--- src/rtl/peak_judge_pkg.sv ---
// -----------------------------------------------------------------------------
// peak_judge_pkg
// Shared constants and types for the peak judge:
//   NCH     - number of tracker channels that are judged per run
//   IW      - width of the channel index (0..NCH-1)
//   state_t - one-hot FSM encoding; 4'b1000 is reserved, and any other
//             code is treated as illegal and recovers to IDLE
// -----------------------------------------------------------------------------
package peak_judge_pkg;

   localparam int NCH = 4;
   localparam int IW  = 2;

   typedef enum logic [3:0] {
      IDLE = 4'b0001,
      SCAN = 4'b0010,
      OUT  = 4'b0100
   } state_t;

endpackage

--- src/rtl/peak_judge.sv ---
// -----------------------------------------------------------------------------
// peak_judge
// Consumer of the 4-channel peak tracker. A peak_done strobe in IDLE takes a
// snapshot of the four channel peaks and the threshold. The FSM then scans one
// channel per cycle, accumulating the maximum (with its channel), the sum and
// the over-threshold mask. The result is offered on a valid/ready handshake.
//
// Ports:
//   clk        system clock, rising edge
//   rst        synchronous reset, active-high
//   peak_1..4  channel peaks, valid while peak_done is high
//   peak_done  one-cycle strobe from the tracker
//   thr        exceed threshold, sampled together with the peaks
//   res_ready  downstream accepts the result
//   res_valid  result available (held until accepted)
//   max_val    largest peak
//   max_ch     index of the largest peak (0..3 = channels 1..4), ties -> lowest
//   sum        sum of the four peaks
//   over_mask  bit i set when peak_(i+1) > thr
//   busy       FSM is not in IDLE
//   drop_cnt   peak_done strobes ignored while busy, saturating
// -----------------------------------------------------------------------------
module peak_judge
   import peak_judge_pkg::*;
#(
   parameter int DW = 12,
   parameter int CW = 8
) (
   input  logic            clk,
   input  logic            rst,
   input  logic [DW-1:0]   peak_1,
   input  logic [DW-1:0]   peak_2,
   input  logic [DW-1:0]   peak_3,
   input  logic [DW-1:0]   peak_4,
   input  logic            peak_done,
   input  logic [DW-1:0]   thr,
   input  logic            res_ready,
   output logic            res_valid,
   output logic [DW-1:0]   max_val,
   output logic [1:0]      max_ch,
   output logic [DW+1:0]   sum,
   output logic [3:0]      over_mask,
   output logic            busy,
   output logic [CW-1:0]   drop_cnt
);

   state_t          state_reg;
   logic [IW-1:0]   idx_reg;
   logic [DW-1:0]   snap_reg [NCH];
   logic [DW-1:0]   thr_snap_reg;
   logic [DW-1:0]   peak_in [NCH];
   logic [DW-1:0]   cur_peak;
   logic            start;

   assign peak_in[0] = peak_1;
   assign peak_in[1] = peak_2;
   assign peak_in[2] = peak_3;
   assign peak_in[3] = peak_4;

   // A run only starts from IDLE; strobes in any other state are drops.
   assign start    = (state_reg == IDLE) && peak_done;
   assign cur_peak = snap_reg[idx_reg];
   assign busy     = (state_reg != IDLE);

   // Snapshot registers: written only when a run starts, so dropped strobes
   // cannot disturb the values being scanned.
   generate
      for (genvar gi = 0; gi < NCH; gi++) begin : g_snap
         always_ff @(posedge clk) begin
            if (rst) begin
               snap_reg[gi] <= '0;
            end else if (start) begin
               snap_reg[gi] <= peak_in[gi];
            end
         end
      end
   endgenerate

   always_ff @(posedge clk) begin
      if (rst) begin
         thr_snap_reg <= '0;
      end else if (start) begin
         thr_snap_reg <= thr;
      end
   end

   // Drop counter: counts every strobe seen outside IDLE, including the OUT
   // cycle in which the handshake completes. Cleared by reset only.
   always_ff @(posedge clk) begin
      if (rst) begin
         drop_cnt <= '0;
      end else if (peak_done && (state_reg != IDLE) && (drop_cnt != {CW{1'b1}})) begin
         drop_cnt <= drop_cnt + CW'(1);
      end
   end

   // Control FSM and compare/accumulate datapath.
   always_ff @(posedge clk) begin
      if (rst) begin
         state_reg <= IDLE;
         idx_reg   <= '0;
         res_valid <= 1'b0;
         max_val   <= '0;
         max_ch    <= '0;
         sum       <= '0;
         over_mask <= '0;
      end else begin
         case (state_reg)
            IDLE: begin
               res_valid <= 1'b0;
               if (peak_done) begin
                  max_val   <= '0;
                  max_ch    <= '0;
                  sum       <= '0;
                  over_mask <= '0;
                  idx_reg   <= '0;
                  state_reg <= SCAN;
               end
            end
            SCAN: begin
               sum                <= sum + {2'b00, cur_peak};
               over_mask[idx_reg] <= (cur_peak > thr_snap_reg);
               // Strict compare keeps the lowest index on ties.
               if (cur_peak > max_val) begin
                  max_val <= cur_peak;
                  max_ch  <= idx_reg;
               end
               if (idx_reg == IW'(NCH - 1)) begin
                  res_valid <= 1'b1;
                  state_reg <= OUT;
               end else begin
                  idx_reg <= idx_reg + IW'(1);
               end
            end
            OUT: begin
               if (res_ready) begin
                  res_valid <= 1'b0;
                  state_reg <= IDLE;
               end
            end
            default: begin
               res_valid <= 1'b0;
               state_reg <= IDLE;
            end
         endcase
      end
   end

endmodule

--- config.mk ---
export PLATFORM = ihp-sg13g2
export DESIGN_NAME = peak_judge
export DESIGN_NICKNAME = d
export VERILOG_FILES = /design/src/rtl/peak_judge_pkg.sv /design/src/rtl/peak_judge.sv
export SDC_FILE = /design/constraint.sdc
export NUM_CORES = 1
export LEC_CHECK = 0
export BUFFER_PORTS_ARGS = -buffer_cell sg13g2_buf_1
export CELL_PAD_IN_SITES_DETAIL_PLACEMENT = 2
export CELL_PAD_IN_SITES_GLOBAL_PLACEMENT = 2
export CORE_MARGIN = 20
export CORE_UTILIZATION = 34
export CTS_BUF_LIST = sg13g2_buf_4
export CTS_CLUSTER_SIZE = 8
export DETAILED_ROUTE_END_ITERATION = 12
export HOLD_SLACK_MARGIN = 0.05
export PLACE_DENSITY_LB_ADDON = 0.1
export SYNTH_ARGS = -nofsm -noshare
export SYNTH_HDL_FRONTEND = slang
export SYNTH_SLANG_ARGS = --single-unit
--- constraint.sdc ---
create_clock -name clk -period 2.1 [get_ports clk]
set_input_delay 0.21 -clock clk [delete_from_list [all_inputs] [get_ports clk]]
set_output_delay 0.21 -clock clk [all_outputs]
set_load 0.005 [all_outputs]
======== After elaboration in Yosys (flattened, before gate mapping) ========
Memory sizes are Yosys's and may differ from the RTL's. A register that Yosys moved wholly into a read port is not among the register bits.
Cells that the tools add are included.
operators by class
  add/subtract/negate cells ............... 3
  equal/unequal tests ..................... 11
  reduce and logical (&&, ||, !) cells .... 10
  multiplexer cells ....................... 33
  bitwise gates (word level) .............. 4
  $lt $le $gt $ge ......................... 4
operators by type and width
  operator                                       number
  two-way mux 12 bit                             6
  case mux 14 bit (2 select lines)               1
  greater-than comparator 12 bit                 2
  case mux 12 bit (2 select lines)               1
  two-way mux 4 bit                              4
  adder 14 x 12 -> 14 bit                        1
  two-way mux 14 bit                             1
  case mux 4 bit (3 select lines)                1
  two-way mux 2 bit                              5
  != test 2 bit, second input constant           5
  AND reduction 3 bit                            3
  adder 8 x 1 -> 8 bit, second input constant    1
  two-way mux 1 bit                              8
  != test 8 bit, second input constant           1
  case mux 2 bit (2 select lines)                2
  case mux 4 bit (2 select lines)                1
  bitwise mux 4 bit                              1
  == test 4 x 1 -> 1 bit, second input constant  1
  == test 4 x 2 -> 1 bit, second input constant  1
  == test 4 x 3 -> 1 bit, second input constant  1
  logical AND 1 bit                              4
  != test 4 x 1 -> 1 bit, second input constant  1
  OR 1 bit                                       4
  AND reduction 2 bit                            2
  other kinds (7)                                7
word-level totals
  bits in writable memories ............... 48
  output and inout port bits .............. 42
  memories ................................ 1
  input port bits ......................... 64
  logic and storage cells ................. 75
  bits in registers ....................... 59
memory list
  name      depth  bits a word  rd ports  clocked after Yosys merged registers in  write ports  line              text
  snap_reg  4      12           1         1                                        4            peak_judge.sv:49  logic [DW-1:0] snap_reg [NCH];

======== Longest topological paths before layout ========
Gate-level depths: netlist (run 1).
  word-level depth ........................ 6
  depth in mapped cells ................... 16
  depth with buffers taken out ............ 12

======== Worst setup path after synthesis (run 1) ========
Ideal clock, no wire load.
  kind .................................... reg2reg
  start point ............................. reg (tool-made name)
  end point ............................... reg sum[11]
  required time ........................... 1.976 ns
  arrival ................................. 2.170 ns
  setup time .............................. 0.124 ns
  cell stages (with the launch flop) ...... 16
  period minus slack after synthesis ...... 2.294 ns
  slack ................................... -0.194 ns
  path buffers ............................ 3
  cell sequence ........................... dfrbpq_1 > buf_16 > buf_16 > mux4_1 > buf_4 > nor2_2 > a21oi_2 > a221oi_1 > a21oi_2 > a221oi_1 > o21ai_1 > a221oi_1 > a21oi_2 > xnor2_1 > mux2_1 > a21oi_2
RTL lines
  item                    line               text
  end signal: assignment  peak_judge.sv:121  sum <= sum + {2'b00, cur_peak};
  end: declaration        peak_judge.sv:41   output logic [DW+1:0] sum,

==> impl.org, run 1 <==
** Outcome
- Outcome :: complete, but fails checks
- The checks that failed: fanout limit, setup timing.

** STA
- The total count of max-transition violations in the final report was 0.
- Ratio of final minimum period to clock period :: 106%
- Highest attainable clock frequency :: about 450 MHz
- Setup TNS :: -1.27 ns
- Setup repair after global routing could not meet its margin everywhere.
- Setup slack of the critical path after layout :: -0.126 ns
- Relative max-transition margin :: between 80% and 90%
- The worst path in the final design needs a cycle of roughly 2.2 ns, including I/O delays and setup.
- The hold violation total from the final report came to 0.
- Worst slew pin tran :: 0.401 ns
- Setup violations remaining at the end of the flow were counted as 22.
- The number of max-fanout violations in the final report came to 1.
- Skew final :: 0.0141 ns

** Die
- I/O pin count :: roughly 110
- Floorplan die area :: approximately 47000 um^2
- DIE HEIGHT :: 217 um
- Row count :: 46
- Horizontal die dimension :: 217 um
- Tap insertion was completed with 0 tapcells.
- Core Area :: slightly above 30000 um^2
- The initial utilization of the core area, before any placement, comes to between 30% and 40%.

** Yosys
- Cell taking the most area after synthesis :: sg13g2_dfrbpq_1
- Sequential-to-total area share from yosys stat :: a little under 50%
- For this run, the number of Yosys warnings is 1.
- The synthesized netlist occupies a cell area of ~11000 um^2.
- The synthesized netlist contains 33 unique library cells.
- Leading post-synthesis cells by instance count :: sg13g2_nand2_1 (164), sg13g2_dfrbpq_1 (108), sg13g2_a21oi_1 (92), sg13g2_nor2_1 (51), sg13g2_buf_1 (47)
- Portion of synthesized cell area occupied by the leading cell type :: slightly below 50%
- Synthesized instance count :: slightly below 700
- Average cell area after synthesis :: roughly 16 um^2
- For this run, the leading register cell type out of synthesis is sg13g2_dfrbpq_1.
- Yosys attributes the largest share of cell area to sg13g2_dfrbpq_1 (49%), sg13g2_nand2_1 (11%), sg13g2_a21oi_1 (7.8%).
- Counting flops and latches in the post-synthesis netlist gives about 110.
- Yosys instantiated no cell more often than sg13g2_nand2_1.

** Critical path
- STA classifies the critical path startpoint as a flop.
- Required @ worst endpoint :: ~2.3 ns
- The most numerous cell type found on the critical path is sg13g2_a21oi_2.
- The endpoint identified for the worst register-to-register timing path is sum[11].
- The signal on the critical path passes through mux4_1 > nor2_2 > a21oi_2 > a221oi_1 > buf_2 > a21oi_2 > a221oi_1 > buf_1 > nor4_2 > a221oi_1 > a21oi_2 > xnor2_1 > mux2_1 > a21oi_2.
- R2r setup slk :: -0.13 ns
- For the worst setup path, the data arrival time is roughly 2.4 ns.
- For this run, the slowest stage of the critical path takes about 0.29 ns.
- Depth of the worst register-to-register path :: 14
- Category of the worst setup path capture point :: flop
- Of all nets on the critical path, the largest fanout is 5.
- The critical path is of the flop to flop type.
- The slowest stage of the critical path belongs to the cell sg13g2_mux4_1.
- Endpoint of the worst setup timing path :: sum[11]

** Layout
- Final layout net count :: around 1100
- From synthesis to final layout, the design area changed by 27.5%.
- The register with the most flip-flops in the layout has 48 of them.
- Ant. Diodes :: 0
- The post-route netlist has around 7.2% of its cells at a drive strength greater than 1.
- Cells fill between 40% and 50% of the core in the end.

** Routing
- After detailed routing, the total wire length is ~28 mm.
- Total via count after detailed routing :: about 5500
- Total DRC errors in the routed layout :: 0
- Number of detailed-routing iterations run before antenna repair :: 4
- Vias/cell :: 5.38
- The count of nets left with antenna violations once routing finished came out at 0.
- The detailed router finished its first iteration with ~180 violations.
- Average wire length per cell after detail routing :: approximately 28 um

** Clock tree
- The H-tree generated during clock tree synthesis spans 4 levels.
- TritonCTS clock tree :: built
- Buffers from clock root to sink, at most :: 2
- After clock tree synthesis, the clock-pin slew on the worst setup and hold paths is ~0.06 ns.
- Buffers inserted during clock tree synthesis total 17.
- CTS sink cnt :: ~110
- The tree is rooted in a sg13g2_buf_4.
- For the worst-skew pair, the clock arrives at the later sink with an insertion delay of 0.32 ns.

** Hold path
- Path category of the worst min-delay check :: input port to flop

** Job
- Maximum capacitance violations :: 0

** GRT
- Gr ovfl total :: 0
- Global-route usage over all layers :: slightly below 8%
- Number of antenna violations at the first check in global routing :: 0
- Entering global routing, the biggest net connects 17 pins.
- First-pass GRT wire length :: roughly 43 mm
- Number of global-route vias before repair :: slightly above 6000

** Power and ir drop
- Summed over all cells, the static leakage comes to approximately 1100 nW.
- Power density cells :: 306 nW/um^2
- Overall power consumption :: between 4 and 5 mW
- Peak supply drop :: ~0.012 V

** Placed design
- Buffers placed on the I/O ports in this run total between 100 and 150.
- Final RePlAce weighted congestion :: 0.537
- The wire-length estimate of the detail-placed layout is around 23 mm.
- Post-Place Worst Slack :: -0.160 ns
[worst min-delay path by stage]
stage,slack [ns],to,from,depth (start not counted)
3_3_place_gp,0.28,over_mask[3],over_mask[3],2
5_1_grt,0.05,snap_reg[2][3],peak_3[3],3
6_report,0.07,thr_snap_reg[3],thr[3],3
4_1_cts,0.05,thr_snap_reg[9],thr[9],3
2_1_floorplan,0.27,over_mask[3],over_mask[3],2
3_5_place_dp,0.28,over_mask[1],over_mask[1],2
[through the flow]
| stage | area, um^2 | std cells | hold slack (ns) |
|---|---|---|---|
| after detailed placement | 12500 | 937 | 0.282 |
| after floorplan | 11500 | 789 | 0.274 |
| after CTS | 13200 | 997 | 0.0503 |
| after global placement | 12500 | 937 | 0.281 |
| after global routing | 13600 | 1015 | 0.0500 |
| final | 13600 | 1015 | 0.0730 |
[layout make-up]
type	instances	area (um^2)
Inverter	20	112
Tie cell	108	784
Multi-Input combinational cell	500	4920
Sequential cell	108	5290
Timing Repair Buffer	247	2210
Clock inverter	15	81.6
Clock buffer	17	247
Fill cell	2125	17200
[layer usage]
layer   track usage [%]  up-vias  wire (um)
Metal1                -     2939          -
Metal2             20.5     2478      16200
Metal3             12.2       44      11900
Metal4           0.0742        0        226
Metal5                0        -          0
[logic make-up (layout without fill, tap and decap cells)]
| logic type | after synthesis | count (layout) | share of synthesized area [%] |
|---|---|---|---|
| compound gates | 152 | 152 | 14.0 |
| xor+xnor | 19 | 19 | 2.58 |
| buf+inv | 73 | 299 | 5.51 |
| flops | 108 | 108 | 49.5 |
| mux | 15 | 15 | 4.60 |
| other cells | 1 | 108 | 0.0678 |
| simple gates | 314 | 314 | 23.8 |
[power breakdown]
| part | total (mW) | internal, mW | switching [mW] |
|---|---|---|---|
| logic | 0.465 | 0.196 | 0.269 |
| registers | 2.90 | 2.86 | 0.0354 |
| clock network | 0.812 | 0.319 | 0.492 |
| total | 4.17 | 3.38 | 0.796 |
[worst max-delay path, delay by kind of cell, from the launching register on]
| kind | cells | cell delay [ns] |
|---|---|---|
| flip-flops | 1 | 0.26 |
| AO/OA/AOI/OAI | 7 | 0.83 |
| buffers and inverters | 2 | 0.26 |
| multiplexers | 2 | 0.49 |
| AND/OR/NAND/NOR | 2 | 0.14 |
| XOR/XNOR | 1 | 0.13 |
[cell usage in the layout (no fill, tap or decap), types with 6 or more instances in the layout]
| cell type | netlist | routed |
|---|---|---|
| sg13g2_dlygate4sd3_1 | 0 | 33 |
| sg13g2_a21oi_1 | 92 | 86 |
| sg13g2_tiehi | 1 | 108 |
| sg13g2_a22oi_1 | 11 | 11 |
| sg13g2_nand3_1 | 13 | 13 |
| sg13g2_a221oi_1 | 11 | 11 |
| sg13g2_nor3_1 | 19 | 14 |
| sg13g2_buf_4 | 2 | 22 |
| sg13g2_xnor2_1 | 13 | 13 |
| sg13g2_xor2_1 | 6 | 6 |
| sg13g2_buf_2 | 2 | 19 |
| sg13g2_dfrbpq_1 | 108 | 107 |
| sg13g2_nand3b_1 | 19 | 19 |
| sg13g2_and2_1 | 6 | 6 |
| sg13g2_nand2_1 | 164 | 162 |
| sg13g2_buf_1 | 47 | 187 |
| sg13g2_nor2b_1 | 15 | 11 |
| sg13g2_nand2b_1 | 14 | 14 |
| sg13g2_inv_1 | 19 | 33 |
| sg13g2_a21oi_2 | 5 | 11 |
| sg13g2_o21ai_1 | 31 | 31 |
| sg13g2_mux4_1 | 11 | 11 |
| sg13g2_nor2_1 | 51 | 50 |
[repair_timing]
item                                    CTS  global route
resized for setup                         8            23
setup buffers                            11             6
pin swaps                                 8            24
hold endpoints to repair                 17            16
endpoints found under the setup margin   22            24
hold buffers                             17            16
Note: power is estimated with default switching activity, not from simulation.
==> inputs of run 2 (changes only) <==
Settings changed: PLACE_DENSITY_LB_ADDON 0.1 to 0.05.
==> impl.org, run 2 (same netlist as run 1, synthesis figures left out) <==
** Outcome
- The flow ran to the end, but the final reports show violations.
- The checks that failed: fanout limit, setup timing.

** Placed design
- Inst Count DP :: roughly 940
- The congestion estimate from routability-driven global placement came to between 0.5 and 0.6.
- The wire-length estimate of the detail-placed layout is 22.6 mm.
- In this run the tool buffered the top-level ports with 105 buffer cells.
- Post-Place Worst Slack :: -0.166 ns

** GRT
- The via count of the first global-routing pass was a little over 6000.
- Global-route usage over all layers :: approximately 8.1%
- First-pass GRT wire length :: around 44 mm
- The initial antenna violation count was 0.
- Entering global routing, the biggest net connects 17 pins.
- After global routing the overflow that remains totals 0.

** Routing
- Wires add up to 28.5 mm.
- For this block, the via count after detailed routing is ~5600.
- Average wire length per cell after detail routing :: 28.3 um
- In the routed layout, each cell is associated on average with a via count of about 5.5.
- Starting DRC count in detailed routing :: 179
- Total DRC errors in the routed layout :: 0
- The first detailed-routing pass ran for 4 iterations.
- Number of nets still failing antenna checks after routing :: 0

** Power and ir drop
- Summed over all cells, the static leakage comes to 1100 nW.
- Switching part of the total :: 18.6%
- Sequential share of power :: 70.2%
- Share of power burned in combinational logic :: around 11%
- Peak supply drop :: 0.00606 V
- Power density cells :: 303 nW/um^2
- Internal Dissipation :: around 3.4 mW
- In this run, the clock network consumes ~19% of the power.
- Summed over all nets, the switching power comes to between 0.7 and 0.8 mW.

** Die
- The die is between 200 and 250 um wide.
- Once the floorplan was initialized, standard cells occupied 34.7% of the core.
- I/O pin count :: between 100 and 150
- # Taps :: 0
- In this run the standard cell core region covers about 31000 um^2.
- The die is roughly 220 um tall.
- Floorplan die area :: 47300 um^2
- The initialized floorplan defines 46 standard-cell rows.

** STA
- Count of endpoints failing hold in the final timing report :: 0
- At the pin with the least slew margin, the transition time is about 0.45 ns.
- Relative max-transition margin :: roughly 80%
- Final count of pins violating max slew :: 0
- Across all hold checks on the routed design, the worst slack comes to around 0.061 ns.
- On the final layout, the worst clock skew is 0.0121 ns.
- Dividing the final minimum period by the clock period gives 107%.
- Setup repair after global routing could not meet its margin everywhere.
- Setup-failing EPs final :: 22
- After layout, the worst setup slack is -0.152 ns.
- Subtracting the final worst setup slack from the clock period gives 2.25 ns.
- Timing would allow up to around 440 MHz.
- The number of max-fanout violations in the final report is 1.

** Layout
- Top library cells by usage in the layout, fill and taps aside :: sg13g2_buf_1 (190), sg13g2_nand2_1 (162), sg13g2_tiehi (108)
- Summing all flip-flop and latch instances after layout gives about 5300 um^2.
- Flip-flop count of the largest register after layout :: between 40 and 50
- The multi-input combinational cells in the finished layout cover a total of 4910 um^2.
- The post-route netlist has between 8 and 9% of its cells at a drive strength greater than 1.
- At the end of the flow the core is filled with cells to approximately 44%.
- Fill cells :: 2100
- Commonest non-fill, non-tap cell in the layout :: sg13g2_buf_1
- The repair_antennas step left the layout with diodes totalling 0.
- In the final design database the tool counted roughly 1100 nets.
- Area growth, synth to finish :: 27.2%
- The finished layout holds 1008 standard cells, fillers aside.

** Critical path
- The worst setup path is captured at a flop.
- For the worst setup path, the data required time is around 2.3 ns.
- At the worst endpoint, the arrival time is between 2 and 2.5 ns.
- Depth of the worst register-to-register path :: 17
- The worst setup path is launched from a flop.
- The critical path is of the flop to flop type.
- Biggest fanout along the worst timing path :: 8

** Clock tree
- TritonCTS clock tree :: built
- Clock-pin slew on the worst setup and hold paths :: 0.06 ns
- Clock Root Buffer :: sg13g2_buf_4
- For the worst-skew pair, the clock arrives at the later sink with an insertion delay of about 0.32 ns.
- H-Tree Depth :: 4
- Buffers from clock root to sink, at most :: 2
- CTS buffer count :: 17
- The tree built by TritonCTS fans out to 108 sinks.

** Job
- Maximum capacitance violations :: 0

** Hold path
- Worst hold path depth :: 3
- In this run the worst hold path is classified as input port to flop.
run 2: repair_timing:
| item | CTS | global route |
|---|---|---|
| gates resized for setup | 28 | 15 |
| hold endpoints to repair | 14 | 11 |
| setup buffers | 23 | 5 |
| hold buffers | 14 | 11 |
| setup endpoints to repair | 22 | 25 |
| pin swaps | 40 | 14 |
run 2: path summary, 6_finish.rpt:
kind	slack, ns	to	from
worst max-delay path	-0.15	max_val[9]	flop
worst min register to register	0.30	over_mask[0]	over_mask[0]
worst min-delay path	0.06	snap_reg[3][0]	peak_4[0]
worst max register to register	-0.15	max_val[9]	flop
run 2: cell type report:
cell class / count / share of cell area, %
Clock buffer: 17 / 1.81
Clock inverter: 4 / 0.160
Inverter: 20 / 0.813
Multi-Input combinational cell: 500 / 36.1
Sequential cell: 108 / 38.9
Tie cell: 108 / 5.76
Timing Repair Buffer: 251 / 16.5
run 2: critical path, cell delays in order (launching register included):
cell and delay, ns:
sg13g2_dfrbpq_2 0.24, sg13g2_buf_2 0.10, sg13g2_mux4_1 0.25, sg13g2_buf_2 0.10, sg13g2_buf_8 0.08, sg13g2_nor2b_2 0.07, sg13g2_a21oi_2 0.07, sg13g2_o21ai_1 0.13
sg13g2_a21oi_2 0.11, sg13g2_o21ai_1 0.11, sg13g2_a21o_1 0.14, sg13g2_a21oi_2 0.06, sg13g2_o21ai_1 0.09, sg13g2_a221oi_1 0.12, sg13g2_buf_2 0.13, sg13g2_buf_8 0.09
sg13g2_nand3b_1 0.15, sg13g2_a21oi_1 0.09
run 2: stage by stage:
stage / area, um^2 / power [mW] / setup TNS [ns]
5_1_grt: 13600 / 4.29 / -5.59
4_1_cts: 13300 / 4.14 / -1.30
3_3_place_gp: 12500 / 3.33 / -0.974
3_5_place_dp: 12500 / 3.35 / -2.71
2_1_floorplan: 11500 / 3.19 / -0.436
6_report: 13600 / 4.13 / -2.48
run 2: power by group through the flow:
| stage | combinational [mW] | sequential (mW) | clock, mW |
|---|---|---|---|
| final | 0.463 | 2.90 | 0.766 |
| after global routing | 0.521 | 2.90 | 0.870 |
| after CTS | 0.445 | 2.90 | 0.796 |
| after detailed placement | 0.406 | 2.94 | 0 |
| after global placement | 0.388 | 2.94 | 0 |
| after floorplan | 0.257 | 2.93 | 0 |
run 2: routing by layer:
metal	global-route usage (%)	wire length, um
Metal5	0	0
Metal4	0.0186	299
Metal2	20.5	15700
Metal3	12.7	12500
==> inputs of run 3 (changes only) <==
Settings changed: CORE_UTILIZATION 34 to 41, PLACE_DENSITY set to 0.88, PLACE_DENSITY_LB_ADDON 0.05 to unset, RECOVER_POWER set to 100.
Clock period 2.1 ns to 2.6 ns, I/O delays scaled along.
==> impl.org, run 3 (same netlist as run 1, synthesis figures left out) <==
** Layout
- Final layout net count :: 1000
- Layout Cell Area excl Fill :: between 10000 and 15000 um^2
- Fraction of layout instances using a drive strength above 1 :: between 3 and 4%
- The register with the most flip-flops in the layout has 48 of them.
- Leaving out fill and tap cells, the most frequent cells in the layout are sg13g2_buf_1 (176), sg13g2_nand2_1 (164), sg13g2_tiehi (108).
- Leaving out fill and tap cells, the most frequent cell in the layout is sg13g2_buf_1.
- Cells fill 49.2% of the core in the end.
- From synthesis to final layout, the design area changed by 17.7%.
- The number of antenna diodes in the final layout is 0.

** Placed design
- IO Port Bufs :: 105
- At the end of routability-driven placement, the weighted congestion stood at about 0.53.
- Post-Place Worst Slack :: -0.0269 ns
- Detailed placement ended at an HPWL of ~22 mm.
- Cell Area, Placed :: roughly 12000 um^2

** Outcome
- The flow ran to the end, but the final reports show violations.
- Violated checks :: fanout limit

** Routing
- After detailed routing, the Metal4 layer carries between 700 and 800 um of wire.
- Once detail routing completed, the nets flagged for antenna violations numbered 0.
- Starting DRC count in detailed routing :: ~240
- The detailed router put a total of around 15 mm of wire on Metal2.
- After detailed routing, the number of vias per cell comes to between 5 and 6.
- Total wire length :: about 27 mm
- After detailed routing, the Metal3 layer carries about 11 mm of wire.
- The routed layout has 5352 vias.
- After detailed routing, the average wire length per cell comes to 28.6 um.
- Number of detailed-routing iterations run before antenna repair :: 4
- After detailed routing, the number of remaining DRC violations is 0.

** Power and ir drop
- Psw :: between 0.5 and 0.6 mW
- Across the VDD grid, the largest voltage drop is about 0.0046 V.
- Switching part of the total :: between 10% and 20%
- The internal portion of the total power is roughly 2.7 mW.
- Dividing total power by cell area gives a power density of 260 nW/um^2.
- Leak Pwr :: between 800 and 900 nW
- Share of power burned in combinational logic :: 9.8%
- The clock network accounts for 18.6% of the total power.
- Sequential share of power :: ~72%
- Overall power consumption :: 3.27 mW

** Clock tree
- The clock passes through at most 2 buffers.
- TritonCTS clock tree :: built
- CTS buffer count :: 17
- For this design, the CTS-stage hold fixing added 0 buffers.
- Clock Root Buffer :: sg13g2_buf_4
- The H-tree was split into 4 levels.
- CTS sink cnt :: about 110
- Clock-pin slew was measured on the worst setup and hold paths at roughly 0.060 ns.
- The clock reaches the later pin of the worst-skew pair after 0.31 ns.

** Critical path
- STA classifies the critical path startpoint as a flop.
- Endpoint of the worst-slack reg-to-reg timing path :: sum[12]
- The setup check on the worst reg-to-reg path leaves a slack of 0.13 ns.
- At the worst endpoint, the arrival time is about 2.7 ns.
- STA classifies the critical path endpoint as a flop.
- The worst setup path is of the flop to flop kind.
- Biggest fanout along the worst timing path :: 6
- Counting cells, the worst reg-to-reg path comes to 14.
- Data on the critical path is required at its endpoint by about 2.8 ns.

** Die
- For this floorplan the total number of well-tap instances is 0.
- DIE HEIGHT :: 202 um
- The total area inside the core boundary comes to 25600 um^2.
- In this run the count of I/O pins placed on the die edge is 106.
- After floorplanning, the core was divided into 42 placement rows.
- Floorplan die area :: between 40000 and 50000 um^2
- Once the floorplan was initialized, standard cells occupied a little over two fifths of the core.
- Horizontal die dimension :: 202 um

** STA
- Adding up every negative setup slack in the final design gives 0 ns.
- Setup-failing EPs final :: 0
- Shortest clock period the worst path allows after layout :: around 2.5 ns
- Headroom to the max-slew limit came out at a little over four fifths.
- Ratio of final minimum period to clock period :: 94.9%
- The hold violation total from the final report is 0.
- Highest attainable clock frequency :: 405 MHz
- Pins over their fanout limit :: 1
- The total count of max-transition violations in the final report was 0.
- For the pin with the worst max-slew slack, the measured transition is 0.400 ns.
- Setup slack on the critical path of the routed design comes to between 0.1 and 0.15 ns.
- Skew final :: between 0.009 and 0.01 ns

** GRT
- Number of antenna violations at the first check in global routing :: 0
- After global routing the overflow that remains totals 0.
- Global routing used 8.97% of the available tracks.
- The first global-routing pass estimated slightly above 40 mm of wire.
- Pin count of the biggest net entering global routing :: 17
- The via count of the first global-routing pass came to around 5900.

** Hold path
- Path category of the worst min-delay check :: input port to flop
- Along the worst hold path, the cell count comes to 3.
- Worst Hold Path EP :: thr_snap_reg[7]
- Hold path start :: thr[7]

** Job
- Maximum capacitance violations :: 0
==> run 3: worst max path at each step <==
stage / depth (start not counted) / start / slack [ns] / to
floorplan: 15 / flop / 0.31 / sum[11]
global placement: 13 / flop / 0.08 / sum[11]
detailed placement: 13 / flop / -0.03 / max_val[1]
CTS: 13 / flop / -0.01 / sum[11]
global route: 13 / flop / -0.04 / sum[11]
finish: 14 / flop / 0.13 / sum[12]
==> run 3: repair_timing <==
| action | 4_1_cts | 5_1_grt |
|---|---|---|
| setup buffers | 2 | 10 |
| resized for setup | 1 | 5 |
| pin swaps | 0 | 5 |
| setup endpoints to repair | 12 | 22 |
==> run 3: cell type report <==
type / count / area, um^2
Clock buffer: 17 / 247
Clock inverter: 4 / 21.8
Fill cell: 1748 / 13000
Inverter: 20 / 111
Multi-Input combinational cell: 500 / 4800
Sequential cell: 108 / 5290
Tie cell: 108 / 784
Timing Repair Buffer: 181 / 1330
==> run 3: layer usage <==
metal   track usage [%]  up-vias  part of all wire [%]
Metal5                0        -                     0
Metal3             13.8       84                    42
Metal4            0.210        0                   2.9
Metal1                -     2795                     -
Metal2             22.9     2473                    55
==> run 3: critical path: stages, from the launching register on <==
cell and delay (ns):
sg13g2_dfrbpq_2 0.27, sg13g2_mux4_1 0.31, sg13g2_nor2_1 0.11, sg13g2_a21oi_2 0.07, sg13g2_a221oi_1 0.16, sg13g2_buf_1 0.15
sg13g2_a21oi_2 0.11, sg13g2_a221oi_1 0.21, sg13g2_o21ai_1 0.15, sg13g2_a221oi_1 0.29, sg13g2_a21oi_2 0.16, sg13g2_buf_1 0.10
sg13g2_nor3_1 0.12, sg13g2_o21ai_1 0.09, sg13g2_o21ai_1 0.05
==> run 3: stage by stage <==
step,instances,hold slack (ns)
floorplan,789,0.274
global placement,905,0.279
detailed placement,905,0.290
CTS,928,0.0935
global route,938,0.0713
finish,938,0.112
==> run 3: power by group through the flow <==
stage / combinational, mW / clock, mW / sequential [mW]
CTS: 0.310 / 0.629 / 2.34
detailed placement: 0.306 / 0 / 2.38
global route: 0.362 / 0.684 / 2.35
global placement: 0.289 / 0 / 2.38
floorplan: 0.208 / 0 / 2.36
finish: 0.320 / 0.608 / 2.35
